### config.mk
export PLATFORM = ihp-sg13g2
export DESIGN_NAME = mul_share_arbiter
export DESIGN_NICKNAME = d
export VERILOG_FILES = /design/src/rtl/mul_share_arbiter.sv
export SDC_FILE = /design/constraint.sdc
export NUM_CORES = 1
export LEC_CHECK = 0
export BUFFER_PORTS_ARGS = -buffer_cell sg13g2_buf_4
export CORE_MARGIN = 22
export CORE_UTILIZATION = 45
export DETAILED_ROUTE_END_ITERATION = 6
export PLACE_DENSITY = 0.82
export SYNTH_ARGS = -nofsm -noshare
export SYNTH_HDL_FRONTEND = slang
export SYNTH_SLANG_ARGS = --single-unit
### constraint.sdc
create_clock -name clk -period 2.2 [get_ports clk]
set_input_delay 0.33 -clock clk [delete_from_list [all_inputs] [get_ports clk]]
set_output_delay 0.33 -clock clk [all_outputs]
set_load 0.01 [all_outputs]
### src/rtl/mul_share_arbiter.sv
// ============================================================================
// mul_share_arbiter
//   Round-robin front end sharing one multi-cycle signed multiplier.
//   Revision: 1.0
// ============================================================================
`default_nettype none

module mul_share_arbiter #(
    parameter int  NUM_REQ = 4,
    parameter int  TIMEOUT = 64,
    localparam int ID_W    = $clog2(NUM_REQ)
) (
    input  logic                   clk,
    input  logic                   rst,
    input  logic [NUM_REQ-1:0]     req_valid_i,
    input  logic [NUM_REQ*8-1:0]   req_a_i,
    input  logic [NUM_REQ*8-1:0]   req_b_i,
    output logic [NUM_REQ-1:0]     req_ready_o,
    output logic                   rsp_valid_o,
    output logic [ID_W-1:0]        rsp_id_o,
    output logic [15:0]            rsp_result_o,
    output logic                   rsp_err_o,
    output logic                   mul_start_o,
    output logic [7:0]             mul_a_o,
    output logic [7:0]             mul_b_o,
    input  logic [15:0]            mul_result_i,
    input  logic                   mul_busy_i,
    input  logic                   mul_done_i
);

    localparam int TM_W = $clog2(TIMEOUT);

    localparam logic [2:0] ST_IDLE    = 3'd0;
    localparam logic [2:0] ST_ISSUE   = 3'd1;
    localparam logic [2:0] ST_WAIT    = 3'd2;
    localparam logic [2:0] ST_CAPTURE = 3'd3;
    localparam logic [2:0] ST_RESP    = 3'd4;

    logic [2:0]      state_q,      state_d;
    logic [ID_W-1:0] rr_ptr_q,     rr_ptr_d;
    logic [ID_W-1:0] owner_q,      owner_d;
    logic [7:0]      op_a_q,       op_a_d;
    logic [7:0]      op_b_q,       op_b_d;
    logic [TM_W-1:0] timer_q,      timer_d;
    logic            abort_q,      abort_d;
    logic [ID_W-1:0] rsp_id_q,     rsp_id_d;
    logic [15:0]     rsp_result_q, rsp_result_d;
    logic            rsp_err_q,    rsp_err_d;

    logic            grant_found;
    logic [ID_W-1:0] grant_idx;
    logic [ID_W-1:0] scan_idx;
    logic            grant_w;

    // First valid requester at or after the round-robin pointer.
    always_comb begin
        grant_found = 1'b0;
        grant_idx   = '0;
        scan_idx    = '0;
        for (int k = 0; k < NUM_REQ; k++) begin
            scan_idx = ID_W'((int'(rr_ptr_q) + k) % NUM_REQ);
            if (!grant_found && req_valid_i[scan_idx]) begin
                grant_found = 1'b1;
                grant_idx   = scan_idx;
            end
        end
    end

    // The multiplier has no reset, so never start it unless it looks idle.
    assign grant_w = (state_q == ST_IDLE) && !mul_busy_i && !mul_done_i && grant_found;

    always_comb begin
        state_d      = state_q;
        rr_ptr_d     = rr_ptr_q;
        owner_d      = owner_q;
        op_a_d       = op_a_q;
        op_b_d       = op_b_q;
        timer_d      = timer_q;
        abort_d      = abort_q;
        rsp_id_d     = rsp_id_q;
        rsp_result_d = rsp_result_q;
        rsp_err_d    = rsp_err_q;
        case (state_q)
            ST_IDLE: begin
                if (grant_w) begin
                    owner_d   = grant_idx;
                    op_a_d    = req_a_i[int'(grant_idx)*8 +: 8];
                    op_b_d    = req_b_i[int'(grant_idx)*8 +: 8];
                    rr_ptr_d  = (grant_idx == ID_W'(NUM_REQ-1)) ? '0 : grant_idx + 1'b1;
                    rsp_err_d = 1'b0;
                    state_d   = ST_ISSUE;
                end
            end
            ST_ISSUE: begin
                timer_d = '0;
                abort_d = 1'b0;
                state_d = ST_WAIT;
            end
            ST_WAIT: begin
                // Aborts route through CAPTURE so they respond on the same
                // schedule as a completion arriving on the final wait cycle.
                if (mul_done_i) begin
                    state_d = ST_CAPTURE;
                end else if (timer_q == TM_W'(TIMEOUT-1)) begin
                    abort_d = 1'b1;
                    state_d = ST_CAPTURE;
                end else begin
                    timer_d = timer_q + 1'b1;
                end
            end
            ST_CAPTURE: begin
                rsp_id_d     = owner_q;
                rsp_result_d = abort_q ? 16'd0 : mul_result_i;
                rsp_err_d    = abort_q;
                state_d      = ST_RESP;
            end
            ST_RESP: begin
                state_d = ST_IDLE;
            end
            default: begin
                state_d = ST_IDLE;
            end
        endcase
    end

    always_ff @(posedge clk) begin
        if (rst) begin
            state_q      <= ST_IDLE;
            rr_ptr_q     <= '0;
            owner_q      <= '0;
            op_a_q       <= '0;
            op_b_q       <= '0;
            timer_q      <= '0;
            abort_q      <= 1'b0;
            rsp_id_q     <= '0;
            rsp_result_q <= '0;
            rsp_err_q    <= 1'b0;
        end else begin
            state_q      <= state_d;
            rr_ptr_q     <= rr_ptr_d;
            owner_q      <= owner_d;
            op_a_q       <= op_a_d;
            op_b_q       <= op_b_d;
            timer_q      <= timer_d;
            abort_q      <= abort_d;
            rsp_id_q     <= rsp_id_d;
            rsp_result_q <= rsp_result_d;
            rsp_err_q    <= rsp_err_d;
        end
    end

    assign req_ready_o  = grant_w ? (NUM_REQ'(1) << grant_idx) : '0;
    assign mul_start_o  = (state_q == ST_ISSUE);
    assign mul_a_o      = op_a_q;
    assign mul_b_o      = op_b_q;
    assign rsp_valid_o  = (state_q == ST_RESP);
    assign rsp_id_o     = rsp_id_q;
    assign rsp_result_o = rsp_result_q;
    assign rsp_err_o    = rsp_err_q;

endmodule

`default_nettype wire
## Word level (Yosys, flattened, before mapping)

Index checks and enable logic that the tools add are counted.
W data, S select, Z words.

| word-level totals | value |
|---|---|
| output and inout bits | 41 |
| word-level logic and storage cells | 83 |
| RAM bits | 0 |
| bits in latches | 0 |
| memories kept | 0 |
| bits of input ports | 88 |
| flip-flop bits (word level) | 49 |
| memory bits (read-only) | 0 |

| operators by class | value |
|---|---|
| equality and inequality tests | 11 |
| divide/modulo/power cells | 0 |
| magnitude comparators | 4 |
| shift operators | 3 |
| muxes and demuxes | 31 |
| bitwise logic cells | 0 |
| add/subtract/negate cells | 5 |
| $mul | 0 |
| reductions and logical operators | 19 |

Operators with widths:

| cell | number |
|---|---|
| $shiftx A32 B6 Y8 | 2 |
| $mux W16 | 1 |
| $lt A2 B3 Y1 const B | 4 |
| $mux W6 | 2 |
| $pmux W3 S4 | 1 |
| $pmux W6 S2 | 1 |
| $mux W1 | 11 |
| $mux W2 | 5 |
| $mux W3 | 3 |
| $bmux W1 S2 | 4 |
| $ne A2 B2 Y1 const B | 4 |
| $add A6 B1 Y6 const B | 1 |
| $eq A3 B2 Y1 const B | 2 |
| $eq A6 B6 Y1 const B | 1 |
| $logic_and A1 B1 Y1 | 6 |
| $reduce_and A2 Y1 | 3 |
| $reduce_and A3 Y1 | 2 |
| $logic_not A1 Y1 | 5 |
| $add A2 B1 Y2 const B | 2 |
| $add A2 B2 Y2 const B | 2 |
| $mux W4 | 1 |
| $pmux W1 S2 | 2 |
| $reduce_bool A2 Y1 | 2 |
| $shl A1 B2 Y4 const A | 1 |
| other kinds (5) | 5 |

## Logic depth before layout (Yosys ltp)

Gate-level depths: netlist of run 1.

| depth | value |
|---|---|
| depth after elaboration | 15 |
| gate-level depth with buffers | 8 |
| gate-level depth less buffers | 6 |

## Worst setup path after synthesis of run 1

Ideal clock, no wire load.

| path | value |
|---|---|
| path kind | input-to-output |
| from | input mul_done_i |
| to | output req_ready_o[0] |
| setup slack | 867 ps |
| buffers on the path | 1 |
| stages on the path | 5 |
| data arrival time | 1003 ps |
| cell sequence | or2_1 > nor4_2 > buf_8 > nand2_1 > nor2_1 |

| between the ends | value |
|---|---|
| cells in the longest elaborated chain, start to end | 4 |

RTL lines:

| item | line | text |
|---|---|---|
| start: declaration | 28 | `input logic mul_done_i` |
| $logic_not A1 Y1 | 70 | `assign grant_w = (state_q == ST_IDLE) && !mul_busy_i && !mul_done_i && grant_found;` |
| $logic_and A1 B1 Y1 (2 in series) | 70 |  |
| $mux W4 | 152 | `assign req_ready_o = grant_w ? (NUM_REQ'(1) << grant_idx) : '0;` |
| end: declaration | 18 | `output logic [NUM_REQ-1:0] req_ready_o,` |

No other way between the ends.

## Worst setup path after layout of run 1

| path | value |
|---|---|
| from | register rr_ptr_q[1] |
| to | output req_ready_o[3] |

| between the ends | value |
|---|---|
| cells in the longest elaborated chain, start to end | 14 |
| elaborated cells on any way between the ends | 28 |

RTL lines:

| item | line | text |
|---|---|---|
| start: declaration | 40 | `logic [ID_W-1:0] rr_ptr_q, rr_ptr_d;` |
| start signal: assignment | 140 | `rr_ptr_q <= rr_ptr_d;` |
| branches (longest 13 deep; another with $add A2 B1 Y2) | - |  |
| $mux W4 * | 152 |  |

Mark *: on every way between the ends. The select of a mux whose other input is x is not followed.

==> results of run 1 <==
[cells by family (layout without fill, tap and decap cells)]
| logic type | after synthesis | in the layout | share of synthesized area (%) |
|---|---|---|---|
| compound gates | 58 | 58 | 11.7 |
| xor+xnor | 2 | 2 | 0.584 |
| buf+inv | 23 | 170 | 4.89 |
| flops | 49 | 49 | 48.2 |
| mux | 17 | 17 | 12.6 |
| other cells | 1 | 49 | 0.146 |
| simple gates | 120 | 120 | 21.8 |
[power by group through the flow]
stage / Combinational, W / Sequential, W / Clock [W]
final: 0.000370 / 0.00127 / 0.000361
after global routing: 0.000399 / 0.00127 / 0.000406
after CTS: 0.000372 / 0.00127 / 0.000374
after detailed placement: 0.000371 / 0.00129 / 0
after global placement: 0.000364 / 0.00129 / 0
after floorplan: 0.000221 / 0.00129 / 0
[stage by stage]
step / worst slack, ns / hold slack (ns)
CTS: 0.489 / 0.235
global route: 0.411 / 0.222
global placement: 0.584 / 0.276
finish: 0.491 / 0.245
detailed placement: 0.552 / 0.286
floorplan: 0.867 / 0.265
[layer usage]
metal	GRT usage [%]	part of all wire, %	up-vias
Metal5	0	0	-
Metal3	13.5	51	51
Metal4	0	2.6	0
Metal1	-	-	1336
Metal2	18.2	47	1096
[Yosys cell counts (all sizes together)]
| library cell | instances |
|---|---|
| mux2 | 1 |
| nor4 | 3 |
| nor3 | 3 |
| buf | 18 |
| a22oi | 1 |
| nand2b | 3 |
| nand3 | 4 |
| xnor2 | 2 |
| inv | 5 |
| dfrbpq | 49 |
| nand2 | 63 |
| a221oi | 1 |
| and2 | 4 |
| tiehi | 1 |
| and4 | 1 |
| mux4 | 16 |
| a21o | 1 |
| nor2 | 11 |
| a21oi | 45 |
| nor2b | 7 |
| o21ai | 10 |
| or2 | 2 |
| nand3b | 17 |
| or4 | 2 |
[sequential cells by signal (all words and copies together) (netlist names)]
signal,flops
timer_q,6
mul_b_o,8
rr_ptr_q,2
rsp_id_o,2
rsp_err_o,1
owner_q,2
abort_q,1
rsp_result_o,16
mul_a_o,8
state_q,3
[cell type report]
| cell class | instances | area (sq um) |
|---|---|---|
| clock buffers | 9 | 131 |
| repair buffers | 149 | 2020 |
| multi-input cells | 197 | 2320 |
| inverters | 5 | 27.2 |
| fillers | 512 | 3390 |
| flip-flops and latches | 49 | 2400 |
| clock inverters | 7 | 38.1 |
| tie cells | 49 | 356 |
[worst max-delay path, cell delays in order, from the launching register on]
cell      delay [ns]
dfrbpq_1        0.23
nand2_1         0.09
a221oi_1        0.17
nand2b_2        0.21
buf_1           0.25
nor2_1          0.11
buf_4           0.10
[worst paths after layout]
check,start,end,cells after the start
setup / recovery,rr_ptr_q[1],req_ready_o[3],6
hold / removal,rst,mul_b_o[4],2
setup reg to reg,rr_ptr_q[1],mul_a_o[6],7
hold reg to reg,rsp_result_o[10],rsp_result_o[10],2
==> summary.md, run 1 <==
| Metric | Value |
|---|---|
| Clock network fraction of total power | `18.1%` |
| Static Leakage | `267 nW` |
| Startpoint type of the worst setup path | `register` |
| Synth-to-Final Area Change | `46.6%` |
| Vias in the first global route | `2,653` |
| CTS Root Cell | `buf_4` |
| Largest net degree at the start of global routing | `9` |
| Layout Nets | `548` |
| Worst Path Max Fanout | `6` |
| VDD IR max | `0.00249 V` |
| Routability cong. | `0.638` |
| CTS clk-pin slew, worst paths | `0.05 ns` |
| N_diodes | `0` |
| Design Power | `0.00200 W` |
| DP Area | `0.00712 sq mm` |
| Post-CTS Resized | `0` |
| Seq pwr share | `63.4%` |
| Worst Path Required | `1.87 ns` |
| Clock tree buffer depth | `2` |
| Rows | `27` |
| Vias | `2,483` |
| Antenna violations before repair | `0` |
| Max cap viols | `0` |
| Syn. warnings | `1` |
| Top post-synthesis cells by area | `dfrbpq_1 48%, mux4_1 12%, nand2_1 8.2%` |
| Vias per inst | `5.34` |
| First-iteration detailed-routing DRC count | `142` |
| I/O Pins | `129` |
| Metal3 routed WL | `6290 um` |
| Combinational fraction of design power | `18.5%` |
| Placed cells | `449` |
| First-pass DRT Iterations | `4` |
| Final setup vio count | `0` |
| GRT Overall Usage | `7.79%` |
| Crit Path Class | `reg2out` |
| Sequential area share after synthesis | `48.2%` |
| Tmin final | `1.71 ns` |
| Outcome | `finished clean` |
| Final worst path period share | `77.7%` |
| Synthesized flop and latch total | `49` |
| Routed wire length | `12,400 um` |
| # Post-CTS Setup Buffers | `0` |
| Most frequent cells in the layout | `137 x buf_4, 56 x nand2_1, 49 x dfrbpq_1, 49 x tiehi, 37 x a21oi_1` |
| Die Y | `149 um` |
| CTS tree | `done` |
| Max Fclk | `585 MHz` |
| DR WL/cell | `26.7 um` |
| Top-area cell type share of the netlist area | `48.2%` |
| Slew Viols, Final | `0` |
| Syn avg cell area | `18.4 sq um` |
| Metal4 wire length | `322 um` |
| Final core utilization | `68.3%` |
| Reg2Reg Setup Slack | `0.69 ns` |
| RSZ-0062 raised after global routing | `false` |
| Critical Path AT | `1.38 ns` |
| Most common cell after layout, fill and taps aside | `buf_4` |
| Max-fanout violation count | `0` |
| Worst-Skew Late Latency | `0.23 ns` |
| CTS HTree Levels | `3` |
| Final TNS setup | `0 ns` |
| Crit. End Element | `primary output` |
| Max_slew headroom | `83.3%` |
| Port-buffer cells | `128` |
| Global route overflow | `0` |
| Final instance area | `0.00729 sq mm` |
| Core area | `0.0107 sq mm` |
| Internal Dissipation | `0.00163 W` |
| Cts hold-fix bufs | `0` |
| HPWL after detailed placement | `10,700 um` |
| Number of distinct library cells after synthesis | `31` |
| Switch share | `18.5%` |
| Starting density of the core | `46.6%` |
| # Taps | `0` |
| Sw Pwr | `0.000370 W` |
| Post-synth top area cell | `dfrbpq_1` |
| Residual DRC | `0` |
| Pwr dens | `274 mW/mm^2` |
| Setup Skew | `0.00528 ns` |
| Wire length on Metal2 | `5800 um` |
| DIE WIDTH | `149 um` |
| Final Hold Viols | `0` |
| Clock Sinks | `49` |
| Synthesized instance count | `270` |
| Die Area | `0.0222 sq mm` |
| CTS Buf Count | `9` |
| Final cell count without fillers | `465` |
| Global-route wire length before repair | `18,700 um` |
| Post-DRT Antenna Nets | `0` |
| Netlist area before placement | `0.00498 sq mm` |
| Actual slew at the worst max-slew pin | `0.419 ns` |
| Hold Crit Class | `in2reg` |
| Share of layout cells above drive strength 1 | `34.2%` |
(Power assumes the default switching activity.)
==> run 2: changes to the inputs <==
- clock period: 2.2 -> 1.7 ns (I/O delays scaled with it)
==> run 2 against run 1 <==
Net effect: clock skew barely moved; largest cell class unchanged; cell area rose by 1.0%; via count fell by 0.16%; sequential cell count did not move; register-to-register slack got worse by 0.34 ns; combinational power rose by 33%; sequential power rose by 29%; wire length fell by 3.3%; largest power group unchanged; critical path depth did not move; count of clock-buffer cells in the layout did not move.
==> summary.md, run 2 (synthesis results as in run 1) <==
| Metric | Value |
|---|---|
| Worst flop-to-flop path startpoint | `state_q[0]` |
| Clock tree buffer depth | `2` |
| Worst hold path startpoint | `rst` |
| VDD IR max | `0.00863 V` |
| Multi-input logic area | `0.00233 sq mm` |
| Most common cell after layout, fill and taps aside | `buf_4` |
| Slowest cell on crit path | `dfrbpq_1` |
| First-iteration detailed-routing DRC count | `160` |
| Cts hold-fix bufs | `0` |
| Crit Path Class | `reg2out` |
| Most used cell, CP | `buf_4` |
| Pwr dens | `352 mW/mm^2` |
| RSZ-0062 raised after global routing | `false` |
| # Taps | `0` |
| Residual DRC | `0` |
| Critical Path AT | `1.27 ns` |
| Share of layout cells above drive strength 1 | `34.5%` |
| Port-buffer cells | `128` |
| Routability cong. | `0.641` |
| Vias | `2,479` |
| Largest net degree at the start of global routing | `9` |
| CTS Buf Count | `9` |
| Final Hold Viols | `0` |
| Routed wire length | `12,000 um` |
| Reg2Reg Setup Slack | `0.35 ns` |
| Final setup vio count | `0` |
| CTS HTree Levels | `3` |
| Vias in the first global route | `2,648` |
| N_diodes | `0` |
| Worst-Skew Late Latency | `0.23 ns` |
| Max-fanout violation count | `0` |
| R2R depth | `6` |
| Core area | `0.0107 sq mm` |
| Crit. End Element | `primary output` |
| Hold Crit Class | `in2reg` |
| Rows | `27` |
| Startpoint type of the worst setup path | `register` |
| Worst Path Required | `1.44 ns` |
| Smallest hold slack | `0.171 ns` |
| Global route overflow | `0` |
| GRT Overall Usage | `7.46%` |
| Layout Nets | `552` |
| Synth-to-Final Area Change | `48.1%` |
| Outcome | `finished clean` |
| Setup Skew | `0.00523 ns` |
| R2r endpoint | `state_q[0]` |
| Most frequent cells in the layout | `139 x buf_4, 55 x nand2_1, 49 x dfrbpq_1, 49 x tiehi, 37 x a21oi_1` |
| CTS tree | `done` |
| CP Buf/Inv Count | `2` |
| CP Cell Sequence | `or2_1 -> nor4_2 -> nand3_1 -> buf_4 -> nor2_1 -> buf_4` |
| DIE WIDTH | `149 um` |
| Antenna violations before repair | `0` |
| Slowest stage delay, CP | `0.24 ns` |
| DR WL/cell | `25.6 um` |
| Actual slew at the worst max-slew pin | `0.381 ns` |
| HPWL after detailed placement | `10,300 um` |
| DP Worst Slack | `0.252 ns` |
| CTS clk-pin slew, worst paths | `0.05 ns` |
| CTS Root Cell | `buf_4` |
| Vias per inst | `5.29` |
| Largest delay contributor family on the critical path | `simple AND/OR/NAND/NOR gates` |
| Post-DRT Antenna Nets | `0` |
| Max_slew headroom | `84.8%` |
| Tmin final | `1.52 ns` |
| Hold worst-path end | `timer_q[5]` |
| DP Area | `0.00717 sq mm` |
| Max Fclk | `657 MHz` |
| First-pass DRT Iterations | `4` |
| Final worst path period share | `89.5%` |
| Final TNS setup | `0 ns` |
| Worst Path Max Fanout | `7` |
| Worst hold path depth | `2` |
| Final WS setup | `0.179 ns` |
| Static Leakage | `264 nW` |
| Max reg flops | `16` |
| Die Y | `149 um` |
| FF+latch area | `0.00240 sq mm` |
| Final instance area | `0.00737 sq mm` |
| Clock Sinks | `49` |
| Max cap viols | `0` |
| Starting density of the core | `46.6%` |
| I/O Pins | `129` |
| Global-route wire length before repair | `18,100 um` |
| Slew Viols, Final | `0` |
| Fill cell count | `507` |
| Die Area | `0.0222 sq mm` |
==> run 2: cell types whose count changed in the layout (fill, tap and decap cells not counted) <==
cell / previous run / this run
nand2_1: 56 / 55
buf_8: 0 / 2
buf_2: 3 / 1
nand2_2: 7 / 8
buf_1: 18 / 20
buf_4: 137 / 139
==> run 2: how the worst max path moves through the flow <==
| stage | startpoint | to | slack [ns] | cells after the start |
|---|---|---|---|---|
| 6_report | state_q[0] | req_ready_o[1] | 0.18 | 6 |
| 5_1_grt | state_q[0] | req_ready_o[1] | 0.06 | 6 |
| 4_1_cts | state_q[0] | req_ready_o[3] | 0.07 | 5 |
| 3_5_place_dp | req_valid_i[2] | mul_a_o[2] | 0.25 | 8 |
| 3_3_place_gp | req_valid_i[0] | mul_a_o[4] | 0.26 | 8 |
| 2_1_floorplan | mul_done_i | req_ready_o[0] | 0.52 | 5 |
==> run 2: layout make-up <==
cell class / count / area share (%)
Multi-Input combinational cell: 197 / 31.6
Clock buffer: 9 / 1.77
Sequential cell: 49 / 32.6
Inverter: 5 / 0.369
Clock inverter: 7 / 0.517
Timing Repair Buffer: 153 / 28.3
Tie cell: 49 / 4.83
==> run 2: power breakdown <==
| group | switching, W | internal, W |
|---|---|---|
| clock | 0.000253 | 0.000207 |
| combinational | 0.000196 | 0.000296 |
| sequential | 0.0000228 | 0.00162 |
| total | 0.000472 | 0.00212 |
==> run 2: per-stage QoR <==
stage          instances  total power, W  util, %
6_report             469         0.00259     69.0
5_1_grt              469         0.00269     69.0
4_1_cts              467         0.00261     68.8
3_5_place_dp         451         0.00215     67.2
3_3_place_gp         451         0.00214     67.2
2_1_floorplan        318         0.00195        -
==> run 2: routing by layer <==
metal	vias up	wire, um	track usage (%)
Metal1	1350	-	-
Metal2	1084	5540	16.4
Metal3	39	6290	13.7
Metal4	6	168	0
Metal5	-	11	0
==> run 2: timing repair <==
action,in CTS,in global routing
hold endpoints to repair,0,0
resized for setup,0,1
setup endpoints to repair,0,3
setup buffers,0,2
